## config.mk

```make
export PLATFORM = asap7
export DESIGN_NAME = bit_serial_alu_ctrl
export DESIGN_NICKNAME = d
export VERILOG_FILES = /design/src/rtl/alu_pkg.sv /design/src/rtl/bit_serial_alu_ctrl.sv
export SDC_FILE = /design/constraint.sdc
export NUM_CORES = 1
export LEC_CHECK = 0
export ABC_AREA = 1
export BUFFER_PORTS_ARGS = -buffer_cell BUFx2_ASAP7_75t_R
export CAP_MARGIN = 25
export CORE_MARGIN = 3
export CORE_UTILIZATION = 40
export CORNER = TC
export DETAILED_ROUTE_END_ITERATION = 12
export GPL_ROUTABILITY_DRIVEN = 0
export SYNTH_ARGS = -nofsm -noshare
export SYNTH_HDL_FRONTEND = slang
export SYNTH_SLANG_ARGS = --single-unit
```

## constraint.sdc

```tcl
# times in ps, capacitances in fF
create_clock -name Clk -period 280 [get_ports Clk]
set_input_delay 42 -clock Clk [delete_from_list [all_inputs] [get_ports Clk]]
set_output_delay 42 -clock Clk [all_outputs]
set_load 1 [all_outputs]
```

## src/rtl/alu_pkg.sv

```systemverilog
// Shared types for the bit-serial ALU sequencer: latched opcode, FSM states,
// and the bit-counter width helper.
package alu_pkg;

    typedef struct packed {
        logic s1;
        logic s0;
        logic m;
    } alu_op_t;

    typedef enum logic [1:0] {
        IDLE = 2'd0,
        RUN  = 2'd1,
        DONE = 2'd2
    } ser_state_t;

    // Counter must be able to hold WIDTH itself.
    function automatic int cnt_width(input int w);
        return $clog2(w + 1);
    endfunction

endpackage

```

## src/rtl/bit_serial_alu_ctrl.sv

```systemverilog
// Bit-serial sequencer for a 1-bit ALU slice: feeds operand bits LSB first,
// recirculates the slice carry and collects the slice outputs into a result.
// Optional Zero flag output is enabled with `define ZERO_FLAG_EN.
module bit_serial_alu_ctrl
    import alu_pkg::*;
#(
    parameter int WIDTH = 8
) (
    input  logic             Clk,
    input  logic             Rst,
    input  logic             Start,
    input  logic [WIDTH-1:0] OpA,
    input  logic [WIDTH-1:0] OpB,
    input  logic             CarryIn,
    input  logic             OpS1,
    input  logic             OpS0,
    input  logic             OpM,
    output logic             Busy,
    output logic             Done,
    output logic [WIDTH-1:0] Result,
    output logic             CarryOut,
    output logic             SliceA,
    output logic             SliceB,
    output logic             SliceC,
    output logic             SliceS1,
    output logic             SliceS0,
    output logic             SliceM,
    input  logic             SliceF,
    input  logic             SliceCout
`ifdef ZERO_FLAG_EN
    ,
    output logic             Zero
`endif
);

    localparam int CW = cnt_width(WIDTH);
    localparam logic [CW-1:0] LAST_CNT = CW'(WIDTH - 1);

    ser_state_t       state_reg, state_next;
    logic [WIDTH-1:0] a_reg, b_reg;
    // Holds only the WIDTH-1 bits gathered so far; the final bit arrives live.
    logic [WIDTH-2:0] res_sh_reg;
    logic             carry_reg;
    logic [CW-1:0]    cnt_reg;
    alu_op_t          op_reg;
    logic [WIDTH-1:0] result_reg;
    logic             carry_out_reg;
    logic             accept, last_bit;
    logic [WIDTH-1:0] shift_next;

    assign shift_next = {SliceF, res_sh_reg};

    always_ff @(posedge Clk) begin
        if (Rst) begin
            state_reg <= IDLE;
        end else begin
            state_reg <= state_next;
        end
    end

    always_comb begin
        state_next = state_reg;
        accept     = 1'b0;
        last_bit   = 1'b0;
        case (state_reg)
            IDLE: begin
                if (Start) begin
                    accept     = 1'b1;
                    state_next = RUN;
                end
            end
            RUN: begin
                if (cnt_reg == LAST_CNT) begin
                    last_bit   = 1'b1;
                    state_next = DONE;
                end
            end
            DONE: begin
                // Back-to-back: a held Start restarts without an IDLE cycle.
                if (Start) begin
                    accept     = 1'b1;
                    state_next = RUN;
                end else begin
                    state_next = IDLE;
                end
            end
            default: state_next = IDLE;
        endcase
    end

    always_ff @(posedge Clk) begin
        if (Rst) begin
            a_reg         <= '0;
            b_reg         <= '0;
            res_sh_reg    <= '0;
            carry_reg     <= 1'b0;
            cnt_reg       <= '0;
            op_reg        <= '0;
            result_reg    <= '0;
            carry_out_reg <= 1'b0;
        end else if (accept) begin
            a_reg      <= OpA;
            b_reg      <= OpB;
            carry_reg  <= CarryIn;
            cnt_reg    <= '0;
            op_reg     <= '{s1: OpS1, s0: OpS0, m: OpM};
        end else if (state_reg == RUN) begin
            a_reg      <= {1'b0, a_reg[WIDTH-1:1]};
            b_reg      <= {1'b0, b_reg[WIDTH-1:1]};
            res_sh_reg <= shift_next[WIDTH-1:1];
            carry_reg  <= SliceCout;
            cnt_reg    <= cnt_reg + CW'(1);
            if (last_bit) begin
                result_reg    <= shift_next;
                carry_out_reg <= SliceCout;
            end
        end
    end

`ifdef ZERO_FLAG_EN
    logic zero_reg;

    always_ff @(posedge Clk) begin
        if (Rst) begin
            zero_reg <= 1'b0;
        end else if (state_reg == RUN && last_bit) begin
            zero_reg <= (shift_next == '0);
        end
    end

    assign Zero = zero_reg;
`endif

    assign Busy     = (state_reg == RUN);
    assign Done     = (state_reg == DONE);
    assign Result   = result_reg;
    assign CarryOut = carry_out_reg;
    assign SliceA   = Busy & a_reg[0];
    assign SliceB   = Busy & b_reg[0];
    assign SliceC   = Busy & carry_reg;
    assign SliceS1  = op_reg.s1;
    assign SliceS0  = op_reg.s0;
    assign SliceM   = op_reg.m;

endmodule

```

## asap7_excerpts/config.mk

```make
# Some lines of asap7/config.mk
# A value set with ?= is a default, which the design's own settings replace.
export DONT_USE_CELLS          = *x1p*_ASAP7* *xp*_ASAP7*
export DONT_USE_CELLS          += SDF* ICG*
export IO_PLACER_H             ?= M4
export IO_PLACER_V             ?= M5
export PLACE_DENSITY ?= 0.60
export MIN_ROUTING_LAYER       ?= M2
export MIN_CLK_ROUTING_LAYER   ?= M4
export MAX_ROUTING_LAYER       ?= M7
```

## asap7_excerpts/tech.lef

```lef
# Some lines of asap7/lef/asap7_tech_1x_201209.lef
LAYER M1
  TYPE ROUTING ;
  DIRECTION VERTICAL ;
  PITCH 0.036 ;
  WIDTH 0.018 ;
END M1
LAYER M2
  TYPE ROUTING ;
  DIRECTION HORIZONTAL ;
  WIDTH 0.018 ;
  PITCH 0.045 0.036 ;
END M2
LAYER M3
  TYPE ROUTING ;
  DIRECTION VERTICAL ;
  PITCH 0.036 ;
  WIDTH 0.018 ;
END M3
LAYER M4
  TYPE ROUTING ;
  DIRECTION HORIZONTAL ;
  PITCH 0.048 ;
  WIDTH 0.024 ;
END M4
LAYER M5
  TYPE ROUTING ;
  DIRECTION VERTICAL ;
  PITCH 0.048 ;
  WIDTH 0.024 ;
END M5
LAYER M6
  TYPE ROUTING ;
  DIRECTION HORIZONTAL ;
  PITCH 0.064 ;
  WIDTH 0.032 ;
END M6
LAYER M7
  TYPE ROUTING ;
  DIRECTION VERTICAL ;
  PITCH 0.064 ;
  WIDTH 0.032 ;
  TYPE ROUTING ;
  DIRECTION VERTICAL ;
END M7
# Some lines of asap7/lef/asap7sc7p5t_28_R_1x_220121a.lef
SITE asap7sc7p5t
  CLASS CORE ;
  SIZE 0.054 BY 0.270 ;
END asap7sc7p5t
```

## asap7_excerpts/setRC.tcl

```tcl
# Some lines of asap7/setRC.tcl
# kohm/um and fF/um, for estimates until the routed wires are extracted.
set_layer_rc -layer M2 -resistance 4.62311E-02 -capacitance 1.84542E-01
set_layer_rc -layer M3 -resistance 3.63251E-02 -capacitance 1.53955E-01
set_layer_rc -layer M4 -resistance 2.03083E-02 -capacitance 1.89434E-01
set_layer_rc -layer M5 -resistance 1.93005E-02 -capacitance 1.71593E-01
set_layer_rc -layer M6 -resistance 1.18619E-02 -capacitance 1.76146E-01
set_layer_rc -layer M7 -resistance 1.25311E-02 -capacitance 1.47030E-01
set_wire_rc -signal -resistance 3.23151E-02 -capacitance 1.73323E-01
set_wire_rc -clock -resistance 5.13971E-02 -capacitance 1.44549E-01
```

## asap7_excerpts/cells.lib

```liberty
/* Parts of the Liberty data used for synthesis and timing (excerpt, values as in the source).
   Cells: for some kinds of gate, the type with the most instances after synthesis (run 1). It also
   covers part of the worst setup path after layout (run 1). Some of that path's arcs have their
   delay table, with only the index points near the path's slews and loads. The other tables are
   samples, cut to their first index points. All files have the units and conditions of the first.
   Other cells, attributes and tables are omitted. */
/* asap7/lib/NLDM/asap7sc7p5t_INVBUF_RVT_TT_nldm_220122.lib.gz */
library (asap7sc7p5t_INVBUF_RVT_TT_nldm_211120) {
  delay_model : table_lookup;
  capacitive_load_unit (1,ff);
  leakage_power_unit : "1pW";
  time_unit : "1ps";
  voltage_unit : "1V";
  nom_temperature : 25;
  nom_voltage : 0.7;
  operating_conditions (PVT_0P7V_25C) {
    process : 1;
    temperature : 25;
    voltage : 0.7;
  }
  lu_table_template (delay_template_7x7_x1) {
    variable_1 : input_net_transition;
    variable_2 : total_output_net_capacitance;
  }
  cell (BUFx2_ASAP7_75t_R) {
    area : 0.0729;
    pin (Y) {
      direction : output;
      function : "A";
      timing () {
        related_pin : "A";
        timing_sense : positive_unate;
        timing_type : combinational;
        cell_fall (delay_template_7x7_x1) {
          index_1 ("20, 40, 80");
          index_2 ("1.44, 2.88");
          values ( \
            "23.8343, 26.8191", \
            "30.2713, 33.4216", \
            "39.1506, 42.5447" \
          );
        }
      }
    }
    pin (A) {
      direction : input;
      capacitance : 0.534279;
    }
  }
  cell (BUFx3_ASAP7_75t_R) {
    area : 0.08748;
    pin (Y) {
      direction : output;
      function : "A";
      timing () {
        related_pin : "A";
        timing_sense : positive_unate;
        timing_type : combinational;
        cell_fall (delay_template_7x7_x1) {
          index_1 ("20, 40, 80");
          index_2 ("2.88, 5.76, 11.52");
          values ( \
            "24.2364, 27.9728, 34.4761", \
            "30.5576, 34.4179, 41.1153", \
            "39.3076, 43.3931, 50.3196" \
          );
        }
      }
    }
    pin (A) {
      direction : input;
      capacitance : 0.62959;
    }
  }
  cell (INVx1_ASAP7_75t_R) {
    area : 0.04374;
    leakage_power () {
      value : 51.1588;
    }
    pin (Y) {
      direction : output;
      function : "!A";
      timing () {
        related_pin : "A";
        timing_sense : negative_unate;
        timing_type : combinational;
        cell_rise (delay_template_7x7_x1) {
          index_1 ("20, 40, 80");
          index_2 ("1.44, 2.88");
          values ( \
            "15.2686, 21.1646", \
            "20.6986, 28.2361", \
            "28.1233, 38.7407" \
          );
        }
      }
    }
    pin (A) {
      direction : input;
      capacitance : 0.619928;
    }
  }
}
/* asap7/lib/NLDM/asap7sc7p5t_OA_RVT_TT_nldm_211120.lib.gz */
library (asap7sc7p5t_OA_RVT_TT_nldm_211120) {
  power_lut_template (power_template_7x7_x1) {
    variable_1 : input_transition_time;
    variable_2 : total_output_net_capacitance;
  }
  cell (OAI21x1_ASAP7_75t_R) {
    area : 0.11664;
    leakage_power () {
      value : 140.085;
    }
    pin (Y) {
      direction : output;
      function : "(!A1 * !A2) + (!B)";
      internal_power () {
        related_pin : "B";
        when : "(!A1 * A2)";
        rise_power (power_template_7x7_x1) {
          index_1 ("5, 10");
          index_2 ("0.72, 1.44");
          values ( \
            "0.340016, 0.343668", \
            "0.330112, 0.336726" \
          );
        }
      }
    }
    pin (A1) {
      direction : input;
      capacitance : 1.1124;
    }
    pin (A2) {
      direction : input;
      capacitance : 0.952497;
    }
    pin (B) {
      direction : input;
      capacitance : 1.25069;
    }
  }
}
/* asap7/lib/NLDM/asap7sc7p5t_SEQ_RVT_TT_nldm_220123.lib */
library (asap7sc7p5t_SEQ_RVT_TT_nldm_220123) {
  lu_table_template (delay_template_7x7) {
    variable_1 : input_net_transition;
    variable_2 : total_output_net_capacitance;
  }
  power_lut_template (passive_power_template_7x1) {
    variable_1 : input_transition_time;
  }
  cell (DFFHQNx1_ASAP7_75t_R) {
    area : 0.2916;
    leakage_power () {
      value : 229.737;
    }
    pin (QN) {
      direction : output;
      function : "IQN";
      timing () {
        related_pin : "CLK";
        timing_sense : non_unate;
        timing_type : rising_edge;
        cell_fall (delay_template_7x7) {
          index_1 ("20, 40");
          index_2 ("2.88, 5.76");
          values ( \
            "63.9543, 76.3841", \
            "69.5821, 82.014" \
          );
        }
      }
    }
    pin (CLK) {
      direction : input;
      capacitance : 0.474736;
      internal_power () {
        when : "(!D * !QN)";
        fall_power (passive_power_template_7x1) {
          index_1 ("5, 10, 20");
          values ( \
            "0.573837, 0.570405, 0.564506" \
          );
        }
      }
    }
    pin (D) {
      direction : input;
      capacitance : 0.558822;
    }
    ff (IQN,IQNN) {
      clocked_on : "CLK";
      next_state : "!D";
    }
  }
}
/* asap7/lib/NLDM/asap7sc7p5t_SIMPLE_RVT_TT_nldm_211120.lib.gz */
library (asap7sc7p5t_SIMPLE_RVT_TT_nldm_211120) {
  lu_table_template (delay_template_7x7_x1) {
    variable_1 : input_net_transition;
    variable_2 : total_output_net_capacitance;
  }
  cell (NOR2x2_ASAP7_75t_R) {
    area : 0.1458;
    pin (Y) {
      direction : output;
      function : "(!A * !B)";
      timing () {
        related_pin : "B";
        timing_sense : negative_unate;
        timing_type : combinational;
        cell_fall (delay_template_7x7_x1) {
          index_1 ("20, 40, 80");
          index_2 ("2.88, 5.76, 11.52");
          values ( \
            "14.945, 20.0166, 29.4381", \
            "19.7415, 26.3428, 36.6075", \
            "26.1443, 35.2838, 48.8873" \
          );
        }
      }
    }
    pin (A) {
      direction : input;
      capacitance : 1.93079;
    }
    pin (B) {
      direction : input;
      capacitance : 2.05083;
    }
  }
}
```

* Use of the excerpt's cells after synthesis (run 1)
** Cells by type
- DFFHQNx1 :: count 42, area 12.247 µm²
- INVx1 :: count 25, area 1.094 µm²
- OAI21x1 :: count 24, area 2.799 µm²
- BUFx3 :: count 6, area 0.525 µm²
- BUFx2 :: count 3, area 0.219 µm²
- NOR2x2 :: count 2, area 0.292 µm²
- other types (17) :: count 116, area 13.064 µm²
- all cells :: count 218, area 30.239 µm²

* Slew, load and delay along the final worst setup path (run 1)
Loads are pin plus wire capacitance. Wire resistance can move a delay away from a plain table lookup.
** Start of the path
- Kind :: reg2out
- Launch clock arrival :: 52.9 ps
** Arcs
- DFFHQNx1 :: timing arc CLK->QN, edge in and out rise->fall, input wire delay 0.0 ps, input transition 35.5 ps, fanout 4, output load 2.95 fF, cell delay 68.6 ps, arrival at the output 121.4 ps
- INVx1 :: timing arc A->Y, edge in and out fall->rise, input wire delay 0.1 ps, input transition 35.7 ps, fanout 1, output load 2.11 fF, cell delay 22.8 ps, arrival at the output 144.4 ps
- NOR2x2 :: timing arc B->Y, edge in and out rise->fall, input wire delay 0.2 ps, input transition 27.6 ps, fanout 5, output load 4.20 fF, cell delay 19.2 ps, arrival at the output 163.8 ps
- BUFx3 :: timing arc A->Y, edge in and out fall->fall, input wire delay 0.4 ps, input transition 27.5 ps, fanout 7, output load 7.31 fF, cell delay 31.7 ps, arrival at the output 195.9 ps
- BUFx2 :: timing arc A->Y, edge in and out fall->fall, input wire delay 1.0 ps, input transition 22.5 ps, fanout 1, output load 1.34 fF, cell delay 24.4 ps, arrival at the output 221.3 ps
** End of the path
- Data arrival time :: 221.5 ps
- Required time :: 238.0 ps
- Setup slack :: 16.5 ps

==> results.yml, run 1 <==
run_status:
  status: "finished, final reports clean"
yosys:
  syn_area_um2: 30.2
  synth-seq-area-share: 0.405
  netlist_instances: 218
  syn_avg_cell_area_um2: 0.139
  syn_nets: 243
  synth-seq-cells: 42
  yosysWarnings: 1
  ys_types: 23
sta:
  fin_tns_setup_ps: 0
  setup_viol: 0
  drv_slew: 0
  slew_headroom: 0.677
  layout_min_cycle_time_ps: 263
  finalCritPeriodShare: 0.941
  tightestPinTransition_ps: 103
  whs_ps: 2.19
  rsz0062_at_grt: "false"
  finalClockSkew_ps: 5.05
  fmax_mhz: 3800
  hold_viol_final: 0
cells_and_area:
  final_common_cell: "BUFx2"
  multi_input_area_um2: 15.3
  antenna_cells: 0
  layout_common_cells: "BUFx2 (48), DFFHQNx1 (41), INVx1 (25), OAI21x1 (24), OA21x2 (22)"
  regArea_um2: 12.3
  synthToLayoutAreaGrowth_pct: 17.4
  fin_nets: 290
  fillers: 416
  drive_above_1_share: 0.357
clock_network:
  tritoncts: "done"
  clk_latency_ps: 54
  numCtsBuffers: 5
  cts.clk_slew.worst_paths_ps: 39
  htree_levels: 2
  clock_sinks: 42
  cts_root_buf: "BUFx2"
  clockBufferDepth: 2
place:
  numPortBuffers: 41
  hpwl_um: 464
pwr:
  cellLeakagePower_nw: 28.8
  powerDensity_nw_per_um2: 10300
  p_total_mw: 0.365
  vdd_drop_max_uv: 2000
global_route:
  grt_pass1_wl_um: 927
  grt_usage: 0.0340
  grt_pass1_vias: 1826
  grt_max_degree: 20
  gr-total-overflow: 0
critical_path:
  cp_data_required_time_ps: 238
  cp.arrival_ps: 221
  path_class: "reg2out"
  crit_path_start_kind: "flop"
  crit_fanout: 7
  worst_path_max_delay_cell: "DFFHQNx1"
  rr_worst_depth: 5
  critPathMaxStageDelay_ps: 69
  path_cells: "INVx1 > NOR2x2 > BUFx3 > BUFx2"
  end_kind: "primary output"
floorplan:
  core_area_um2: 72.3
  dieHeight_um: 14.7
  placementRows: 31
  boundaryPins: 42
  start_util: 0.418
  die_area_um2: 216
  die_width_um: 14.7
drt:
  via_per_inst: 5.98
  dr_wl_m4_um: 62
  routedLengthm2_um: 252
  wl_per_cell_um: 1.80
  firstDrtPassIters: 4
  vias: 1962
  drc_errors: 0
  wl_m3_um: 239
  wirelength_um: 591
  ant_nets: 0
  first_iter_violations: 34
job:
  drv_cap: 0
hold_path:
  min_path_cells: 3
  hold_path_class: "in2reg"
## critical path: cells and delay by family (launching register included)
family	cells	cell delay, ps
and+or+nand+nor	1	19
buffers and inverters	3	79
DFF	1	69
## kinds of logic after synthesis
logic type,count (synthesis),synth area share
compound gates,74,0.299
simple gates,61,0.208
flops,42,0.405
buf+inv,41,0.0882
## cell type report
cell class / instances / area share
Multi-Input combinational cell: 135 / 0.432
Tap cell: 62 / 0.0509
Clock buffer: 8 / 0.0214
Inverter: 27 / 0.0345
Sequential cell: 42 / 0.346
Timing Repair Buffer: 54 / 0.116
## where the power goes
part	switching, mW	internal [mW]
Combinational	0.0393	0.0286
Sequential	0.00661	0.190
Clock	0.0565	0.0431
Total	0.102	0.262
## cells in the mapped netlist
master    number  area (µm²)
BUFx2          3       0.219
NOR2x2         2       0.292
AND3x2         1       0.102
INVx3          1      0.0729
OAI21x1       24        2.80
NAND2x1       12        1.05
BUFx3          6       0.525
AND2x4         1       0.146
INVx1         25        1.09
INVx2          1      0.0583
AND3x1         9       0.787
NAND2x2        3       0.437
AOI211x1       2       0.350
AOI221x1       7        1.43
DFFHQNx1      42        12.2
AOI21x1       19        2.22
AND2x2         1      0.0875
BUFx4f         1       0.117
OA21x2        22        2.25
BUFx6f         4       0.583
OR3x1          7       0.612
NOR2x1        17        1.49
NAND3x1        8        1.28
## per-stage QoR
stage | instances | util | setup slack [ps] | area [µm²]
after floorplan | 218 | - | 73.7 | 30.2
after global placement | 316 | 0.475 | 28.3 | 34.4
after detailed placement | 316 | 0.475 | 26.4 | 34.4
after CTS | 326 | 0.489 | 3.66 | 35.3
after global routing | 328 | 0.491 | 3.64 | 35.5
final | 328 | 0.491 | 16.5 | 35.5
## timing repair
item,in CTS,in global routing
gates resized for setup,1,0
setup endpoints to repair,3,1
pin swaps,1,0
hold buffers,0,1
setup buffers,2,1
hold endpoints to repair,0,1
## worst paths after layout
| path | from | to | slack (ps) |
|---|---|---|---|
| setup / recovery | state_reg[1] | Busy | 17 |
| hold / removal | OpB[7] | b_reg[7] | 2 |
| setup reg to reg | state_reg[0] | a_reg[6] | 36 |
| hold reg to reg | b_reg[6] | b_reg[5] | 58 |
## routing by layer
layer	track usage	vias to the layer above	part of all wire
M6	0	0	0
M5	0.0146	0	0.059
M7	0	-	0
M1	-	821	-
M4	0.0216	30	0.10
M3	0.0557	86	0.40
M2	0.0764	1025	0.43
No activity file was read; power rests on OpenSTA's default activity.
==> run 2: changes to the inputs <==
--- a/config.mk
+++ b/config.mk
@@ -11,6 +11,7 @@
 export CORE_MARGIN = 3
 export CORE_UTILIZATION = 40
 export CORNER = TC
+export CTS_BUF_LIST = BUFx4_ASAP7_75t_R BUFx8_ASAP7_75t_R
 export DETAILED_ROUTE_END_ITERATION = 12
 export GPL_ROUTABILITY_DRIVEN = 0
 export SYNTH_ARGS = -nofsm -noshare
==> results.yml, run 2 (synthesis gave the netlist of run 1 again) <==
drt:
  ant_nets: 0
  wirelength_um: 592
  drc_errors: 0
  firstDrtPassIters: 4
  wl_per_cell_um: 1.81
  via_per_inst: 5.98
  vias: 1954
  first_iter_violations: 43
place:
  dp_slack_ps: 26.4
  postPlaceCellArea_um2: 34.4
  numPortBuffers: 41
  hpwl_um: 464
clock_network:
  tritoncts: "done"
  clk_latency_ps: 56
  cts.clk_slew.worst_paths_ps: 24
  numCtsBuffers: 5
  clockBufferDepth: 2
  hold_buffers: 0
  cts_root_buf: "BUFx4"
  clock_sinks: 42
  htree_levels: 2
sta:
  slew_headroom: 0.677
  tightestPinTransition_ps: 103
  worst_slack_ps: 18.5
  finalCritPeriodShare: 0.934
  finalClockSkew_ps: 3.32
  fin_tns_setup_ps: 0
  setup_viol: 0
  rsz0062_at_grt: "false"
  hold_viol_final: 0
  layout_min_cycle_time_ps: 262
  drv_slew: 0
  fmax_mhz: 3820
global_route:
  top_usage_layer: "M2"
  grtUsagem2: 0.0757
  grt_pass1_vias: 1824
  grt_pass1_wl_um: 926
  grt_usage: 0.0341
  use_m3: 0.0561
  gr-total-overflow: 0
  grt_max_degree: 20
  grt_use_m4: 0.0216
floorplan:
  core_area_um2: 72.3
  die_area_um2: 216
  start_util: 0.418
  placementRows: 31
  boundaryPins: 42
  die_width_um: 14.7
  dieHeight_um: 14.7
run_status:
  status: "finished, final reports clean"
pwr:
  seqPwrFrac: 0.530
  p_comb_frac: 0.182
  cellLeakagePower_nw: 28.9
  powerDensity_nw_per_um2: 10500
  vdd_drop_max_uv: 2710
  p_int_mw: 0.271
  switchingPower_mw: 0.102
  power.share.switching: 0.273
  pwr-share-clk: 0.288
critical_path:
  end_kind: "primary output"
  crit_start: "state_reg[1]"
  reg2reg_from: "state_reg[0]"
  rrSetupSlack_ps: 38
  path_class: "reg2out"
  crit_fanout: 7
  crit_path_start_kind: "flop"
  cp.arrival_ps: 220
  cp_data_required_time_ps: 238
cells_and_area:
  layout_common_cells: "DFFHQNx1 (41), BUFx2 (41), INVx1 (25), OAI21x1 (24), OA21x2 (22)"
  fin_util: 0.491
  fillers: 414
  fin_nets: 289
  fin_area_um2: 35.5
  drive_above_1_share: 0.355
  antenna_cells: 0
  synthToLayoutAreaGrowth_pct: 17.4
hold_path:
  hold_path_class: "in2reg"
  min-delay-start: "OpB[7]"
job:
  drv_cap: 0
## run 2: changes by cell type in the layout (fill, tap and decap cells not counted)
cell	change
BUFx10	-1
BUFx2	-7
BUFx4	+6
BUFx4f	-1
BUFx8	+1
INVx2	+1
## run 2: worst paths after layout
kind | to | depth (start not counted)
worst max register to register | a_reg[6] | 5
worst min register to register | b_reg[5] | 1
worst max-delay path | Busy | 4
worst min-delay path | b_reg[7] | 3
## run 2: timing repair
action | in CTS | in global routing
setup buffers | 2 | 1
setup endpoints to repair | 3 | 1
pin swaps | 1 | 0
resized for setup | 1 | 0
## run 2: stage by stage
stage	hold slack [ps]	instances	power (mW)
after floorplan	48.5	218	0.260
after global placement	59.7	316	0.272
after detailed placement	60.0	316	0.272
after CTS	3.90	326	0.377
after global routing	2.83	327	0.386
final	4.81	327	0.373
## run 2: worst max-delay path, cell delays in order, from the launching register on
cell	delay [ps]
DFFHQNx1	65
INVx1	23
NOR2x2	19
BUFx3	32
BUFx2	24
## run 2: layout make-up
type | count | area [µm²] | area share
clock buffers | 7 | 0.787 | 0.0222
inverters | 27 | 1.22 | 0.0345
well taps | 62 | 1.81 | 0.0509
clock inverters | 1 | 0.0583 | 0.00164
multi-input cells | 135 | 15.3 | 0.432
repair buffers | 53 | 4.04 | 0.114
flip-flops and latches | 42 | 12.3 | 0.345
## run 2: per-layer routing
metal  up-vias  wire length (µm)
M1         819                 -
M2        1028               255
M3          77               241
M4          30                59
M5           0                35
M6           0                 0
M7           -                 0
## run 2: power by group through the flow
stage               Sequential [mW]  Clock [mW]  Combinational, mW
global route                  0.198       0.115             0.0720
floorplan                     0.204           0             0.0567
finish                        0.198       0.107             0.0677
CTS                           0.198       0.110             0.0686
detailed placement            0.205           0             0.0673
global placement              0.205           0             0.0672
==> run 3: changes to the inputs <==
--- a/config.mk
+++ b/config.mk
@@ -5,9 +5,9 @@
 export SDC_FILE = /design/constraint.sdc
 export NUM_CORES = 1
 export LEC_CHECK = 0
-export ABC_AREA = 1
 export BUFFER_PORTS_ARGS = -buffer_cell BUFx2_ASAP7_75t_R
 export CAP_MARGIN = 25
+export CORE_ASPECT_RATIO = 1.2
 export CORE_MARGIN = 3
 export CORE_UTILIZATION = 40
 export CORNER = TC
==> results.yml, run 3 <==
critical_path:
  r2r_end: "a_reg[0]"
  rr_worst_depth: 5
  critPathMaxStageDelay_ps: 59
  endpoint: "Done"
  worstSetupPathDepth: 4
  worst_path_max_delay_cell: "DFFHQNx1"
  crit_buf_inv: 3
  reg2reg_from: "state_reg[0]"
  path_cells: "INVx1 > BUFx3 > AND2x2 > BUFx2"
  cp_top_family: "buffers and inverters"
  rrSetupSlack_ps: 51
  cp.arrival_ps: 227
  crit_start: "state_reg[1]"
  crit_path_start_kind: "flop"
  path_class: "reg2out"
  crit_fanout: 12
  end_kind: "primary output"
  cp_data_required_time_ps: 238
clock_network:
  clk_latency_ps: 57
  htree_levels: 2
  hold_buffers: 0
  cts_root_buf: "BUFx4"
  cts.clk_slew.worst_paths_ps: 25
  cts_setup_buffers: 0
  clock_sinks: 42
  clockBufferDepth: 2
  numCtsBuffers: 5
  tritoncts: "done"
sta:
  drv_slew: 0
  finalClockSkew_ps: 3.13
  hold_viol_final: 0
  tightestPinTransition_ps: 78.2
  whs_ps: 14.7
  setup_viol: 0
  finalCritPeriodShare: 0.962
  fin_tns_setup_ps: 0
  rsz0062_at_grt: "true"
  layout_min_cycle_time_ps: 269
  fmax_mhz: 3710
  slew_headroom: 0.755
yosys:
  ys_types: 24
  yosys_most_used_dff: "DFFHQNx1"
  synth_most_common_cell: "DFFHQNx1"
  synth_compound_area_frac: 0.316
  yosys-top-cells-area: "DFFHQNx1 (44%), AOI211x1 (8.8%), AO32x1 (6.2%), INVx1 (5.8%), AOI221x1 (5.1%)"
  synth_fa_ha_area_frac: 0
  synth_top_cells_by_count: "DFFHQNx1 (42), INVx1 (37), AO32x1 (15), BUFx2 (15), AOI211x1 (14)"
  syn_area_um2: 28.0
  syn_avg_cell_area_um2: 0.138
  netlist_instances: 203
  synthXorXnorAreaFrac: 0
  synth-seq-cells: 42
  synth_comb_area_leader: "compound AO/OA/AOI/OAI gates"
  yosysWarnings: 1
  yosys.area.top_type: "DFFHQNx1"
  synthDominantCellAreaShare: 0.438
  synth-seq-area-share: 0.437
  async_flop_share: 0
  syn_nets: 228
  synthSimpleGateAreaFrac: 0.142
cells_and_area:
  final_common_cell: "DFFHQNx1"
  layout_common_cells: "DFFHQNx1 (42), BUFx2 (41), INVx1 (37), AO32x1 (15), AOI211x1 (14)"
  regArea_um2: 12.2
  drive_above_1_share: 0.381
  instances_no_fill: 310
  fillers: 412
  synthToLayoutAreaGrowth_pct: 18.6
  antenna_cells: 0
  fin_nets: 268
  fin_util: 0.493
  multi_input_area_um2: 12.9
global_route:
  grt_pass1_vias: 1893
  grt_pass1_wl_um: 898
  grt_usage: 0.0339
  gr-total-overflow: 0
  grt_max_degree: 29
place:
  numPortBuffers: 41
  dpl.cell_count: 302
  hpwl_um: 442
floorplan:
  die_width_um: 13.6
  dieHeight_um: 15.2
  boundaryPins: 42
  placementRows: 33
  die_area_um2: 207
  core_area_um2: 67.4
  start_util: 0.416
run_status:
  status: "finished, final reports clean"
drt:
  ant_nets: 0
  firstDrtPassIters: 2
  wirelength_um: 571
  first_iter_violations: 49
  wl_per_cell_um: 1.84
  via_per_inst: 6.20
  drc_errors: 0
  vias: 1922
pwr:
  power.share.switching: 0.274
  cellLeakagePower_nw: 26.2
  vdd_drop_max_uv: 3240
  seqPwrFrac: 0.555
  p_int_mw: 0.259
  pwr-share-clk: 0.282
  switchingPower_mw: 0.0976
  p_comb_frac: 0.163
  powerDensity_nw_per_um2: 10700
job:
  drv_cap: 0
hold_path:
  min-delay-start: "OpA[7]"
  hold_path_class: "in2reg"
==> run 3: changes by cell type in the layout (fill, tap and decap cells not counted), sizes merged, moves of 11 or more <==
cell    previous run  this run
AOI21             19         0
INV               28        41
OA21              22         6
NAND2             15         4
AO32               0        15
NOR2              19         4
OAI21             24         1
OA211              0        11
AOI211             2        14
==> run 3: cell type report <==
type,instances,area share
Inverter,38,0.0505
Clock inverter,3,0.00746
Clock buffer,5,0.0154
Sequential cell,42,0.369
Multi-Input combinational cell,107,0.388
Tap cell,66,0.0579
Timing Repair Buffer,49,0.112
==> run 3: how the worst min path moves through the flow <==
| stage | slack (ps) | cells after the start | to |
|---|---|---|---|
| floorplan | 40 | 1 | Result[1] |
| global placement | 57 | 1 | b_reg[3] |
| detailed placement | 57 | 1 | b_reg[2] |
| CTS | 13 | 2 | a_reg[7] |
| global route | 12 | 2 | a_reg[7] |
| finish | 15 | 2 | a_reg[7] |
==> run 3: per-stage QoR <==
stage	worst slack, ps	cell area, µm²	total power, mW
after floorplan	68.8	28.0	0.251
after global placement	54.3	32.4	0.264
after detailed placement	54.3	32.4	0.264
after CTS	7.20	33.2	0.359
after global routing	-0.439	33.2	0.369
final	10.6	33.2	0.356
==> run 3: layer usage <==
layer | vias to the layer above | track usage | wire, µm
M1 | 800 | - | -
M4 | 31 | 0.0183 | 59
M5 | 0 | 0.0235 | 56
M2 | 995 | 0.0672 | 204
M7 | - | 0 | 0
M3 | 96 | 0.0590 | 250
M6 | 0 | 0 | 0
==> run 3: timing repair <==
item | CTS | global route
setup endpoints to repair | 3 | 3
pin swaps | 0 | 0
resized for setup | 1 | 1
==> run 3: power by group through the flow <==
stage               registers (mW)  logic, mW  clock network [mW]
finish                       0.198     0.0580               0.100
global route                 0.199     0.0617               0.109
CTS                          0.198     0.0587               0.103
detailed placement           0.206     0.0583                   0
global placement             0.206     0.0583                   0
floorplan                    0.205     0.0463                   0
==> run 3: cells by family (layout without fill, tap and decap cells) <==
group                  count (synthesis)  count (layout)
AOI/OAI and AO/OA                     63              63
and+or+nand+nor                       44              44
DFF                                   42              42
buffers and inverters                 54              95
